<file path="src/rtl/pulse_pkg.sv">
// Shared definitions for the connector pulse sequencer and its generator:
// FSM encoding, default field width and generator pipeline latency.
package pulse_pkg;

    localparam int DEF_WIDTH   = 25;
    localparam int DEF_GEN_LAT = 4;
    localparam int CNT_W       = 32;

    typedef enum logic [2:0] {
        S_IDLE  = 3'd0,
        S_SETUP = 3'd1,
        S_FIRE  = 3'd2,
        S_WAIT  = 3'd3,
        S_NEXT  = 3'd4
    } state_t;

endpackage

</file>
<file path="src/rtl/pulse_seq_cnt.sv">
// Loadable up-counter with synchronous clear and a terminal-compare flag,
// used for both the settle and the pulse-window timers.
module pulse_seq_cnt
    import pulse_pkg::*;
(
    input  logic             clk,
    input  logic             reset,
    input  logic             clr,
    input  logic             load,
    input  logic             en,
    input  logic [CNT_W-1:0] load_val,
    input  logic [CNT_W-1:0] term_val,
    output logic [CNT_W-1:0] count,
    output logic             at_term
);

    always_ff @(posedge clk) begin
        if (reset || clr) begin
            count <= '0;
        end else if (load) begin
            count <= load_val;
        end else if (en) begin
            count <= count + 1'b1;
        end
    end

    assign at_term = (count == term_val);

endmodule

</file>
<file path="src/rtl/pulse_seq_ctrl.sv">
// Channel-scan sequencer: for each channel in ch_first..ch_last it settles the
// mux, fires the shared pulse generator once and waits out the pulse window.
module pulse_seq_ctrl
    import pulse_pkg::*;
#(
    parameter int WIDTH   = DEF_WIDTH,
    parameter int CH_W    = 4,
    parameter int SETTLE  = 16,
    parameter int GEN_LAT = DEF_GEN_LAT
) (
    input  logic             clk,
    input  logic             reset,
    input  logic             start,
    input  logic             abort,
    input  logic             loop,
    input  logic [CH_W-1:0]  ch_first,
    input  logic [CH_W-1:0]  ch_last,
    input  logic [WIDTH-1:0] delay_cfg,
    input  logic [WIDTH-1:0] dur_cfg,
    input  logic [WIDTH-1:0] T_cfg,
    output logic             gen_enable,
    output logic [WIDTH-1:0] gen_delay,
    output logic [WIDTH-1:0] gen_duration,
    output logic [WIDTH-1:0] gen_T,
    output logic [CH_W-1:0]  ch_sel,
    output logic             ch_valid,
    output logic             busy,
    output logic             step_done,
    output logic             scan_done,
    output logic             cfg_err,
    output logic [15:0]      scan_cnt,
    output state_t           state_dbg
);

    state_t           state;
    state_t           state_next;
    logic [CH_W-1:0]  ch_first_lat;
    logic [CH_W-1:0]  ch_last_lat;
    logic [WIDTH-1:0] delay_lat;
    logic [WIDTH-1:0] dur_lat;
    logic [WIDTH-1:0] t_lat;
    logic             start_ok;
    logic             more_ch;
    logic             settle_term;
    logic             wait_term;
    logic [CNT_W-1:0] settle_count;
    logic [CNT_W-1:0] wait_count;
    logic [CNT_W-1:0] wait_term_val;

    assign start_ok      = start && (ch_first <= ch_last);
    // Compare before increment, so ch_last at the top of the index range never wraps.
    assign more_ch       = (ch_sel < ch_last_lat);
    assign wait_term_val = CNT_W'(dur_lat) + CNT_W'(GEN_LAT) - CNT_W'(1);

    pulse_seq_cnt u_settle_cnt (
        .clk      (clk),
        .reset    (reset),
        .clr      (state != S_SETUP),
        .load     (1'b0),
        .en       (state == S_SETUP),
        .load_val ('0),
        .term_val (CNT_W'(SETTLE - 1)),
        .count    (settle_count),
        .at_term  (settle_term)
    );

    pulse_seq_cnt u_wait_cnt (
        .clk      (clk),
        .reset    (reset),
        .clr      (state != S_WAIT),
        .load     (1'b0),
        .en       (state == S_WAIT),
        .load_val ('0),
        .term_val (wait_term_val),
        .count    (wait_count),
        .at_term  (wait_term)
    );

    always_comb begin
        state_next = state;
        case (state)
            S_IDLE:  if (start_ok) state_next = S_SETUP;
            S_SETUP: if (abort) state_next = S_IDLE;
                     else if (settle_term) state_next = S_FIRE;
            S_FIRE:  state_next = abort ? S_IDLE : S_WAIT;
            S_WAIT:  if (abort) state_next = S_IDLE;
                     else if (wait_term) state_next = S_NEXT;
            S_NEXT:  if (abort) state_next = S_IDLE;
                     else if (more_ch || loop) state_next = S_SETUP;
                     else state_next = S_IDLE;
            default: state_next = S_IDLE;
        endcase
    end

    // Strobes are gated by abort and reset so neither can leak a late fire or done.
    assign gen_enable   = (state == S_FIRE) && !abort && !reset;
    assign step_done    = (state == S_NEXT) && !abort && !reset;
    assign scan_done    = step_done && !more_ch;
    assign ch_valid     = (state != S_IDLE);
    assign gen_delay    = delay_lat;
    assign gen_duration = dur_lat;
    assign gen_T        = t_lat;
    assign state_dbg    = state;

    always_ff @(posedge clk) begin
        if (reset) begin
            state        <= S_IDLE;
            busy         <= 1'b0;
            cfg_err      <= 1'b0;
            ch_sel       <= '0;
            ch_first_lat <= '0;
            ch_last_lat  <= '0;
            delay_lat    <= '0;
            dur_lat      <= '0;
            t_lat        <= '0;
            scan_cnt     <= '0;
        end else begin
            state   <= state_next;
            busy    <= (state_next != S_IDLE);
            cfg_err <= (state == S_IDLE) && start && (ch_first > ch_last);
            if ((state == S_IDLE) && start_ok) begin
                ch_first_lat <= ch_first;
                ch_last_lat  <= ch_last;
                delay_lat    <= delay_cfg;
                dur_lat      <= dur_cfg;
                t_lat        <= T_cfg;
                ch_sel       <= ch_first;
                scan_cnt     <= '0;
            end else if (step_done) begin
                if (more_ch) begin
                    ch_sel <= ch_sel + CH_W'(1);
                end else begin
                    scan_cnt <= scan_cnt + 16'd1;
                    if (loop) ch_sel <= ch_first_lat;
                end
            end
        end
    end

endmodule

</file>
<file path="config.mk">
export PLATFORM = ihp-sg13g2
export DESIGN_NAME = pulse_seq_ctrl
export DESIGN_NICKNAME = d
export VERILOG_FILES = /design/src/rtl/pulse_pkg.sv /design/src/rtl/pulse_seq_cnt.sv /design/src/rtl/pulse_seq_ctrl.sv
export SDC_FILE = /design/constraint.sdc
export NUM_CORES = 1
export LEC_CHECK = 0
export BUFFER_PORTS_ARGS = -buffer_cell sg13g2_buf_4
export CAP_MARGIN = 30
export CORE_MARGIN = 24
export CORE_UTILIZATION = 42
export DETAILED_ROUTE_END_ITERATION = 8
export GPL_TIMING_DRIVEN = 0
export PLACE_DENSITY = 0.69
export SLEW_MARGIN = 20
export SYNTH_ARGS = -nofsm -noshare
export SYNTH_HDL_FRONTEND = slang
export SYNTH_SLANG_ARGS = --single-unit
</file>
<file path="constraint.sdc">
create_clock -name clk -period 1.89 [get_ports clk]
set_clock_uncertainty 0.1 [all_clocks]
set_input_delay 0.0945 -clock clk [delete_from_list [all_inputs] [get_ports clk]]
set_output_delay 0.0945 -clock clk [all_outputs]
set_load 0.1 [all_outputs]
</file>
# --- Yosys cells after proc, flatten, opt, wreduce, memory -nomap -nowiden ---
# Cells that the tools add are included.
op_classes:
  addsub: 6
  magnitude_cmp: 3
  n_eq_ne: 8
  muxes: 13
  bitwise_logic: 1
  reduce_logical: 23
ops:
  columns: ["cell", "n"]
  rows:
  - ["$add 32x1->32 const B", 2]
  - ["$eq 32x32->1", 1]
  - ["$eq 32x4->1 const B", 1]
  - ["$sub 26x1->27 const B", 1]
  - ["$add 25x3->26 const B", 1]
  - ["$add 16x1->16 const B", 1]
  - ["$mux 4", 4]
  - ["$mux 3", 5]
  - ["$pmux 3 s5", 1]
  - ["$logic_and 1x1->1", 9]
  - ["$reduce_bool 3->1", 3]
  - ["$eq 3x2->1 const B", 2]
  - ["$add 4x1->4 const B", 1]
  - ["$gt 4x4->1", 1]
  - ["$le 4x4->1", 1]
  - ["$lt 4x4->1", 1]
  - ["$reduce_and 2->1", 2]
  - ["$eq 3x1->1 const B", 1]
  - ["$eq 3x3->1 const B", 1]
  - ["$logic_not 1->1", 3]
  - ["$logic_not 3->1", 1]
  - ["$logic_or 1x1->1", 3]
  - ["$ne 3x1->1 const B", 1]
  - ["$ne 3x2->1 const B", 1]
  - ["other kinds (5)", 6]
word_totals:
  ff_bits: 172
  input_bits: 88

# --- Logic depth before layout (Yosys ltp) ---
# Gate-level depths: netlist of run 1.
depth:
  word_depth: 7
  mapped_depth: 10
  depth_no_buf: 7

# --- Cells and area by module ---
# Synthesis of run 1 repeated with hierarchy kept, for this count alone.
unflattened:
  cells_unflattened: 1130
  hier_area_um2: 17772.0
by_module_without_submodules:
  columns: ["mod", "n_inst", "cells_per_inst", "area_each_um2"]
  rows:
  - ["pulse_seq_ctrl", 1, 612, 9734.2]
  - ["pulse_seq_cnt", 2, 259, 4018.9]

# --- Worst setup path before layout of run 1 ---
# No wires, ideal clock.
synth_path:
  kind: "register to register"
  from: "reg state[2], in the netlist state_dbg[2]"
  to: "reg scan_cnt[6]"
  setup_ns: 0.124
  arrival_ns: 1.990
  required_ns: 1.666
  setup_slack_ns: -0.324
  stages_incl_launch_ff: 11
  n_path_buf: 4
  period_less_slack_ns: 2.214
  cell_sequence: "dfrbpq_1 > buf_1 > nor2b_1 > and3_1 > buf_1 > o21ai_1 > buf_1 > buf_1 > nor4_1 > xnor2_1 > nor2_1"
synth_via:
  elab_chain_cells: 4
  word_cells_on_any_way: 7
  cone_classes: "eq/ne: 1; reduce/logical: 6"
synth_lines:
  columns: ["item", "line_no", "rtl"]
  rows:
  - ["start: declaration", "pulse_seq_ctrl.sv:35", "state_t state;"]
  - ["start signal: assignment", "pulse_seq_ctrl.sv:118", "state <= state_next;"]
  - ["$eq 3x3->1", "pulse_seq_ctrl.sv:97", "assign step_done = (state == S_NEXT) && !abort && !reset;"]
  - ["$logic_and 1x1->1 (2 in series)", "pulse_seq_ctrl.sv:97", null]
  - ["net step_done", "pulse_seq_ctrl.sv:28", "output logic step_done,"]
  - ["$reduce_and 2->1 (no line)", null, null]
  - ["end signal: assignment", "pulse_seq_ctrl.sv:133", "scan_cnt <= scan_cnt + 16'd1;"]
  - ["end: declaration", "pulse_seq_ctrl.sv:31", "output logic [15:0] scan_cnt,"]
# The timed path passes the listed nets, and every way through them passes these cells.
# A chain may end at the register's enable or synchronous reset.

# --- Worst setup path after layout of run 1 ---
layout_path:
  from: "reg dur_lat[8], in the netlist gen_duration[8]"
  to: "reg state[2], in the netlist state_dbg[2]"
layout_via:
  elab_chain_cells: 6
layout_lines:
  columns: ["item", "line_no", "rtl"]
  rows:
  - ["start: declaration", "pulse_seq_ctrl.sv:40", "logic [WIDTH-1:0] dur_lat;"]
  - ["start signal: assignment", "pulse_seq_ctrl.sv:125", "dur_lat <= dur_cfg;"]
  - ["$add 25x3->26", "pulse_seq_ctrl.sv:53", "assign wait_term_val = CNT_W'(dur_lat) + CNT_W'(GEN_LAT) - CNT_W'(1);"]
  - ["$sub 26x1->27", "pulse_seq_ctrl.sv:53", null]
  - ["$eq 32x32->1", "pulse_seq_cnt.sv:27", "assign at_term = (count == term_val);"]
  - ["$mux 3", "pulse_seq_ctrl.sv:87", "else if (wait_term) state_next = S_NEXT;"]
  - ["$mux 3", "pulse_seq_ctrl.sv:86", "S_WAIT: if (abort) state_next = S_IDLE;"]
  - ["$pmux 3 s5", "pulse_seq_ctrl.sv:81", "case (state)"]
# Every way passes these cells.

==> results of run 1 <==
## tightest hold or removal path, cell delays in order
cell and delay [ns]:
buf_4 0.06, buf_1 0.12, buf_1 0.12, a21oi_1 0.04
## power by group
part	switching, uW	total [uW]	internal (uW)
Combinational	699	1140	442
Clock	1210	3750	2540
Sequential	63.0	5140	5080
Total	1970	10000	8060
## kinds of logic after synthesis
family	share of synthesized area, %
muxes	1.28
buffers and inverters	5.12
xor gates and xnor gates	8.28
AOI/OAI and AO/OA	7.58
other	0.0427
DFF	49.6
and+or+nand+nor	28.1
## path summary, 6_finish.rpt
| check | startpoint | endpoint | slack [ns] |
|---|---|---|---|
| max | gen_duration[8] | state_dbg[2] | 0.03 |
| min | reset | gen_T[0] | 0.04 |
| max reg2reg | gen_duration[8] | state_dbg[2] | 0.03 |
| min reg2reg | u_settle_cnt.count[0] | u_settle_cnt.count[0] | 0.18 |
## metrics by stage
stage / worst slack [ns] / instances
detailed placement: -0.539 / 1490
floorplan: -0.00704 / 1257
global route: -0.0811 / 1676
global placement: -0.106 / 1447
finish: 0.0270 / 1676
CTS: 0.00161 / 1656
## sequential cells by signal (all words and copies together) (netlist names)
signal	count
u_wait_cnt.count	32
gen_duration	25
u_settle_cnt.count	32
gen_delay	25
gen_T	25
ch_sel	4
ch_first_lat	4
ch_last_lat	4
cfg_err	1
busy	1
state_dbg	3
scan_cnt	16
## final cells by class
| type | count | area (sq um) | share of cell area (%) |
|---|---|---|---|
| multi-input combinational | 791 | 7770 | 31.3 |
| clock inverter | 12 | 65.3 | 0.263 |
| clock buffer | 51 | 1520 | 6.11 |
| timing repair buffer | 365 | 4970 | 20.0 |
| tie | 172 | 1250 | 5.02 |
| buffer | 82 | 662 | 2.66 |
| sequential | 172 | 8460 | 34.0 |
| inverter | 31 | 169 | 0.678 |
## what timing repair did
item,CTS,global route
endpoints found under the hold margin,92,0
hold buffers,87,0
pin swaps,15,23
endpoints found under the setup margin,98,66
resized for setup,22,28
setup buffers,19,27
## metal layers
layer   track usage (%)  wire, um
Metal2             21.8     22200
Metal3             13.5     17300
Metal4            0.238      1220
Metal5                0        41
## cell usage in the layout, fill, tap and decap left out, types with 8 or more instances in the layout
| master | n |
|---|---|
| nor4_1 | 21 |
| buf_8 | 38 |
| buf_16 | 16 |
| dlygate4sd3_1 | 87 |
| a21oi_1 | 96 |
| nand2_1 | 211 |
| buf_2 | 26 |
| xor2_1 | 41 |
| nand4_1 | 34 |
| a22oi_1 | 8 |
| nor3_1 | 16 |
| nor2_1 | 105 |
| tiehi | 172 |
| buf_4 | 203 |
| and3_1 | 12 |
| dfrbpq_2 | 19 |
| dfrbpq_1 | 153 |
| nand3_1 | 39 |
| inv_1 | 43 |
| or2_1 | 11 |
| buf_1 | 128 |
| and4_1 | 11 |
| nand3b_1 | 11 |
| nand2b_1 | 21 |
| nor2b_1 | 12 |
| o21ai_1 | 16 |
| nor4_2 | 10 |
| xnor2_1 | 56 |
| and2_1 | 13 |
| mux2_1 | 12 |
==> results.sh, run 1 <==
export IMPL_status="complete, but fails checks"
export IMPL_violations="fanout limit"
export IMPL_grt_pass1_vias=9130
export IMPL_cts_htree_levels=5
export IMPL_dp_hpwl_um=31000
export IMPL_synthTopCellsByCount="nand2_1 (212), dfrbpq_1 (172), nor2_1 (107)"
export IMPL_crit_path_start_kind="register"
export IMPL_synth_area_top_cells="dfrbpq_1 (50%), nand2_1 (9.1%), a21oi_1 (5.2%)"
export IMPL_min_path_type="in -> reg"
export IMPL_io_pin_count=192
export IMPL_clock_fmax_ghz=0.537
export IMPL_fin_tns_setup_ns=0
export IMPL_die_h_um=249
export IMPL_synth_largest_area_cell="dfrbpq_1"
export IMPL_critPathArrivalTime_ns=2.00
export IMPL_fin_crit_sh_pct=98.6
export IMPL_grt_overflow=0
export IMPL_antenna_found_initial=0
export IMPL_drv_cap=0
export IMPL_cp_end_kind="register"
export IMPL_vias_per_cell=5.31
export IMPL_final_nets=1752
export IMPL_final_area_sq_um=24900
export IMPL_synth_seq_cells=172
export IMPL_start_util_pct=43.0
export IMPL_dieArea_sq_um=62100
export IMPL_wl_um=40700
export IMPL_cp_top_family="simple AND/OR/NAND/NOR gates"
export IMPL_die_w_um=249
export IMPL_synth_seq_area_share_pct=49.6
export IMPL_drtIter0Drc=451
export IMPL_critPathSlowestCell="or4_1"
export IMPL_setup_viol=0
export IMPL_worst_slew_pin_slew_ns=0.355
export IMPL_hold_violations=0
export IMPL_insertion_delay_ns=0.37
export IMPL_cp_num_buf_inv=3
export IMPL_placed_area_sq_um=21400
export IMPL_ant_nets=0
export IMPL_post_synth_top_count_cell="nand2_1"
export IMPL_cts_root_buffer="buf_8"
export IMPL_finish_utilization_pct=62.9
export IMPL_grt_setup_unrepaired="yes"
export IMPL_power_density_nw_per_um2=403
export IMPL_core_area_sq_um=39500
export IMPL_yosysUniqueCellTypes=34
export IMPL_period_minus_slack_ns=1.86
export IMPL_grt_start_max_net_pins=17
export IMPL_slew_viol_final=0
export IMPL_syn_to_final_growth_pct=46.3
export IMPL_vias=8895
export IMPL_antennaDiodeCount=0
export IMPL_fillers=2006
export IMPL_netlist_instances=1086
export IMPL_cts_sinks=172
export IMPL_clk_path_buf_depth=3
export IMPL_synth_top_area_share_pct=49.6
export IMPL_worst_ep_required_time_ns=2.03
export IMPL_taps=0
export IMPL_rows=52
export IMPL_io_buffer_count=190
export IMPL_path_cells="buf_2, nand3_1, nor4_2, buf_2, buf_8, and4_1, a22oi_1, a21o_1, or4_1, nor4_2"
export IMPL_cts_buffers=49
export IMPL_worst_r2r_path_depth=10
export IMPL_clkTransAtPathRegs_ns=0.03
export IMPL_drc=0
export IMPL_path_class="reg -> reg"
export IMPL_hold_slack_ns=0.0436
export IMPL_syn_cell_area_sq_um=17000
export IMPL_wire_per_inst_um=24.3
export IMPL_max_slew_margin_rel_pct=85.8
export IMPL_cp_max_fo=8
export IMPL_drt_pass1_iter_count=4
export IMPL_cp_num_cells=10
export IMPL_finalPower_uw=10000
export IMPL_synthFlopType="dfrbpq_1"
export IMPL_grtUsageTotal_pct=8.65
export IMPL_routabilityCongestion=0.567
export IMPL_grt_pass1_wl_um=62900
export IMPL_synth_area_per_cell_sq_um=15.7
export IMPL_cts_tree="built"
export IMPL_fanout_violations=1
export IMPL_irDropWorstVdd_mv=10.0
export IMPL_cellLeakagePower_uw=1.10
export IMPL_hold_depth=4
export IMPL_yosys_warnings=1
export IMPL_worst_path_largest_cell_delay_ns=0.23
export IMPL_drive_gt1_share_pct=19.5
No activity file was read; power rests on OpenSTA's default activity.
==> run 2: changes to the inputs <==
BUFFER_PORTS_ARGS = -buffer_cell sg13g2_buf_2   (was -buffer_cell sg13g2_buf_4)
==> results.sh, run 2 (synthesis gave the netlist of run 1 again) <==
export IMPL_finalPower_uw=9980
export IMPL_seqPwrFrac_pct=51.4
export IMPL_core_area_sq_um=39500
export IMPL_path_class="reg -> reg"
export IMPL_holdCritStartpoint="reset"
export IMPL_worst_ep_required_time_ns=2.03
export IMPL_antennaDiodeCount=0
export IMPL_multi_input_area_sq_um=7770
export IMPL_worst_path_largest_cell_delay_ns=0.24
export IMPL_rrSetupSlack_ns=-0.001
export IMPL_routabilityCongestion=0.561
export IMPL_die_h_um=249
export IMPL_fanout_violations=1
export IMPL_placed_area_sq_um=20300
export IMPL_drtIter0Drc=387
export IMPL_clockPowerShare_pct=37.7
export IMPL_crit_path_start_kind="register"
export IMPL_min_to="gen_T[0]"
export IMPL_r2r_end="state_dbg[2]"
export IMPL_grt_overflow=0
export IMPL_critPathArrivalTime_ns=2.03
export IMPL_grt_setup_unrepaired="yes"
export IMPL_cts_buffers=49
export IMPL_fin_tns_setup_ns=-0.00132
export IMPL_cts_htree_levels=5
export IMPL_clk_path_buf_depth=3
export IMPL_switching_share_pct=19.9
export IMPL_taps=0
export IMPL_die_w_um=249
export IMPL_critPathSlowestCell="or4_1"
export IMPL_setup_viol=1
export IMPL_path_cells="buf_8, nand3_1, buf_1, nor4_2, buf_2, buf_8, nand4_1, mux2_1, nand4_1, or4_1, nor4_2"
export IMPL_io_buffer_count=190
export IMPL_wl_metal4_um=1840
export IMPL_worst_slack_ns=-0.00132
export IMPL_insertion_delay_ns=0.37
export IMPL_io_pin_count=192
export IMPL_cp_end_kind="register"
export IMPL_power_density_nw_per_um2=416
export IMPL_register_area_sq_um=8460
export IMPL_final_nets=1768
export IMPL_cp_top_family="simple AND/OR/NAND/NOR gates"
export IMPL_fin_crit_sh_pct=100
export IMPL_grt_start_max_net_pins=17
export IMPL_antenna_found_initial=0
export IMPL_fillers=2050
export IMPL_hold_violations=0
export IMPL_status="complete, but fails checks"
export IMPL_clkTransAtPathRegs_ns=0.03
export IMPL_clock_fmax_ghz=0.529
export IMPL_drive_gt1_share_pct=19.1
export IMPL_grt_pass1_wl_um=63000
export IMPL_cts_sinks=172
export IMPL_max_slew_margin_rel_pct=86.9
export IMPL_drv_cap=0
export IMPL_pre_cts_ws_ns=-0.571
export IMPL_syn_to_final_growth_pct=41.0
export IMPL_period_minus_slack_ns=1.89
export IMPL_wl_um=41200
export IMPL_slew_viol_final=0
export IMPL_vias_per_cell=5.30
export IMPL_grt_pass1_vias=9187
export IMPL_cts_tree="built"
export IMPL_metal2_length_um=21900
export IMPL_min_path_type="in -> reg"
export IMPL_intPower_uw=7990
export IMPL_wl_metal3_um=17500
export IMPL_drc=0
export IMPL_cts_root_buffer="buf_8"
export IMPL_grtUsageTotal_pct=8.72
export IMPL_p_sw_uw=1980
export IMPL_combPwrFrac_pct=10.8
export IMPL_dp_hpwl_um=30800
export IMPL_reg_top3="u_settle_cnt.count (32), u_wait_cnt.count (32)"
export IMPL_cellLeakagePower_uw=1.13
export IMPL_worst_slew_pin_slew_ns=0.327
export IMPL_layout_cells_most_common="buf_2"
export IMPL_final_area_sq_um=24000
export IMPL_ant_nets=0
export IMPL_drt_pass1_iter_count=5
export IMPL_hold_depth=4
export IMPL_mostFrequentLayoutCells="buf_2 (215), nand2_1 (212), tiehi (172)"
export IMPL_start_util_pct=43.0
export IMPL_reg2reg_from="gen_duration[8]"
export IMPL_hold_slack_ns=0.0455
export IMPL_vias=8971
export IMPL_cp_max_fo=6
export IMPL_wire_per_inst_um=24.3
export IMPL_worst_r2r_path_depth=11
export IMPL_cp_num_buf_inv=4
export IMPL_rows=52
export IMPL_irDropWorstVdd_mv=5.81
export IMPL_dieArea_sq_um=62100
export IMPL_violations="fanout limit, setup timing"
## run 2: routing by layer
| metal | up-vias | track usage (%) | part of all wire (%) |
|---|---|---|---|
| Metal1 | 4781 | - | - |
| Metal4 | 0 | 0.637 | 4.5 |
| Metal2 | 3980 | 21.8 | 53 |
| Metal3 | 210 | 13.4 | 42 |
| Metal5 | - | 0 | 0 |
## run 2: layout make-up
type / count / share of cell area (%)
buffer: 84 / 2.94
multi-input combinational: 791 / 32.4
tie: 172 / 5.21
clock inverter: 12 / 0.273
sequential: 172 / 35.3
timing repair buffer: 379 / 16.8
inverter: 31 / 0.704
clock buffer: 51 / 6.34
## run 2: timing repair
action	CTS	global route
pin swaps	20	21
endpoints found under the setup margin	111	61
setup buffers	39	22
endpoints found under the hold margin	92	0
gates resized for setup	24	26
hold buffers	88	0
cloned	0	0
## run 2: metrics by stage
step	utilization, %	cells
final	60.6	1692
after global routing	60.6	1692
after CTS	60.0	1672
after detailed placement	51.5	1490
after global placement	50.7	1447
after floorplan	-	1257
## run 2: power by group through the flow
stage	Combinational, uW	Sequential (uW)	Clock (uW)
floorplan	320	5490	0
global placement	887	5170	0
detailed placement	923	5170	0
CTS	1050	5130	3820
global route	1160	5140	3980
finish	1080	5130	3760
## run 2: worst reg2reg max path: cells and delay by family, from the launching register on
kind / cells / stage delay [ns]
simple gates: 6 / 0.89
flops: 1 / 0.19
buf+inv: 4 / 0.40
mux: 1 / 0.18
## run 2: worst max-delay path by stage
stage	start	endpoint	slack, ns	depth (start not counted)
after floorplan	state_dbg[2]	scan_cnt[6]	-0.007	10
after global placement	state_dbg[0]	gen_duration[23]	-0.12	9
after detailed placement	state_dbg[1]	gen_delay[0]	-0.57	13
after CTS	gen_duration[8]	state_dbg[2]	0.004	12
after global routing	gen_duration[8]	state_dbg[2]	-0.12	11
final	gen_duration[8]	state_dbg[2]	-0.001	11
==> run 3: changes to the inputs <==
CAP_MARGIN = 0   (was 30)
SKIP_CTS_REPAIR_TIMING = 1   (was default)
SKIP_LAST_GASP = 1   (was default)
==> results.sh, run 3 (synthesis gave the netlist of run 1 again) <==
export IMPL_cellLeakagePower_uw=1.13
export IMPL_die_h_um=249
export IMPL_crit_path_start_kind="register"
export IMPL_core_area_sq_um=39500
export IMPL_cts_sinks=172
export IMPL_antennaDiodeCount=0
export IMPL_drc=0
export IMPL_violations="fanout limit, setup timing"
export IMPL_syn_to_final_growth_pct=41.3
export IMPL_rows=52
export IMPL_max_slew_margin_rel_pct=87.0
export IMPL_grt_overflow=0
export IMPL_irDropWorstVdd_mv=9.22
export IMPL_cp_end_kind="register"
export IMPL_path_cells="buf_8, nand4_1, nor4_2, buf_2, buf_8, nand4_1, mux2_1, nand4_1, or4_1, nor4_2"
export IMPL_fanout_violations=1
export IMPL_pre_cts_ws_ns=-0.571
export IMPL_final_nets=1773
export IMPL_power_density_nw_per_um2=415
export IMPL_place_inst=1490
export IMPL_status="complete, but fails checks"
export IMPL_fin_crit_sh_pct=100
export IMPL_critPathArrivalTime_ns=2.03
export IMPL_grt_start_max_net_pins=17
export IMPL_vias=9079
export IMPL_fillers=2042
export IMPL_clock_fmax_ghz=0.528
export IMPL_slew_viol_final=0
export IMPL_critPathSlowestCell="or4_1"
export IMPL_worst_slew_pin_slew_ns=0.326
export IMPL_antenna_found_initial=0
export IMPL_io_pin_count=192
export IMPL_start_util_pct=43.0
export IMPL_clkTransAtPathRegs_ns=0.03
export IMPL_taps=0
export IMPL_worstSetupStartpoint="gen_duration[12]"
export IMPL_worst_r2r_path_depth=10
export IMPL_worst_ep_required_time_ns=2.03
export IMPL_cts_root_buffer="buf_8"
export IMPL_worst_slack_ns=-0.00510
export IMPL_wire_per_inst_um=24.4
export IMPL_crit_top_cell="nand4_1"
export IMPL_cts_htree_levels=5
export IMPL_io_buffer_count=190
export IMPL_vias_per_cell=5.35
export IMPL_hold_depth=4
export IMPL_dieArea_sq_um=62100
export IMPL_grt_pass1_vias=8598
export IMPL_cts_tree="built"
export IMPL_worst_path_largest_cell_delay_ns=0.26
export IMPL_mostFrequentLayoutCells="buf_2 (212), nand2_1 (212), tiehi (172)"
export IMPL_reg_top3="u_settle_cnt.count (32), u_wait_cnt.count (32)"
export IMPL_insertion_delay_ns=0.37
export IMPL_routabilityCongestion=0.561
export IMPL_drtIter0Drc=493
export IMPL_dp_hpwl_um=30800
export IMPL_min_path_type="in -> reg"
export IMPL_cp_top_family="simple AND/OR/NAND/NOR gates"
export IMPL_hold_violations=0
export IMPL_period_minus_slack_ns=1.90
export IMPL_ant_nets=0
export IMPL_cp_num_buf_inv=3
export IMPL_holdCritStartpoint="ch_first[2]"
export IMPL_wl_um=41500
export IMPL_hold_slack_ns=0.0315
export IMPL_path_class="reg -> reg"
export IMPL_clk_path_buf_depth=3
export IMPL_grt_setup_unrepaired="yes"
export IMPL_die_w_um=249
export IMPL_grtUsageTotal_pct=8.15
export IMPL_setup_viol=3
export IMPL_cp_max_fo=7
export IMPL_drt_pass1_iter_count=5
export IMPL_fin_cells=1697
export IMPL_grt_pass1_wl_um=58800
export IMPL_drv_cap=0
export IMPL_reg2reg_from="gen_duration[12]"
export IMPL_drive_gt1_share_pct=19.0
export IMPL_cp_num_cells=10
export IMPL_cts_buffers=49
run 3: changes by cell type in the layout (fill, tap and decap cells not counted), moves of 2 or more:
cell and delta:
buf_1 +9, buf_4 +2, buf_16 +2, buf_8 -3, buf_2 -3, dlygate4sd3_1 -2
run 3: through the flow:
stage | TNS (ns) | power, uW | cell area (sq um) | utilization [%]
2_1_floorplan | -0.00704 | 5810 | 18300 | -
3_3_place_gp | -1.78 | 6050 | 20000 | 50.7
3_5_place_dp | -23.09 | 6090 | 20300 | 51.5
4_1_cts | -24.38 | 9870 | 21900 | 55.5
5_1_grt | -0.448 | 10300 | 24000 | 60.8
6_report | -0.0104 | 9980 | 24000 | 60.8
run 3: cell type report:
class,count,area [sq um],share of cell area (%)
Tie cell,172,1250,5.20
Multi-Input combinational cell,791,7770,32.3
Inverter,31,174,0.725
Clock buffer,51,1520,6.32
Timing Repair Buffer,384,4080,17.0
Clock inverter,12,65.3,0.272
Sequential cell,172,8460,35.2
Buffer,84,711,2.96
run 3: power breakdown:
group	total, uW	switching [uW]	internal, uW
registers	5130	56.0	5080
clock network	3770	1230	2540
logic	1080	709	368
run 3: metal layers:
| layer | share of wire [%] | wire [um] | up-vias | global-route usage (%) |
|---|---|---|---|---|
| Metal1 | - | - | 4791 | - |
| Metal2 | 53 | 22000 | 4025 | 20.1 |
| Metal3 | 42 | 17500 | 263 | 13.1 |
| Metal4 | 4.6 | 1930 | 0 | 0.112 |
| Metal5 | 0 | 0 | - | 0 |
run 3: final timing paths:
check | slack (ns) | endpoint
worst min-delay path | 0.03 | cfg_err
worst min register to register | 0.19 | gen_T[13]
worst max-delay path | -0.005 | state_dbg[2]
worst max register to register | -0.005 | state_dbg[2]
run 3: worst reg2reg max path: stages (launching register included):
cell	delay [ns]
dfrbpq_2	0.19
buf_8	0.07
nand4_1	0.15
nor4_2	0.21
buf_2	0.13
buf_8	0.08
nand4_1	0.14
mux2_1	0.19
nand4_1	0.15
or4_1	0.26
nor4_2	0.09
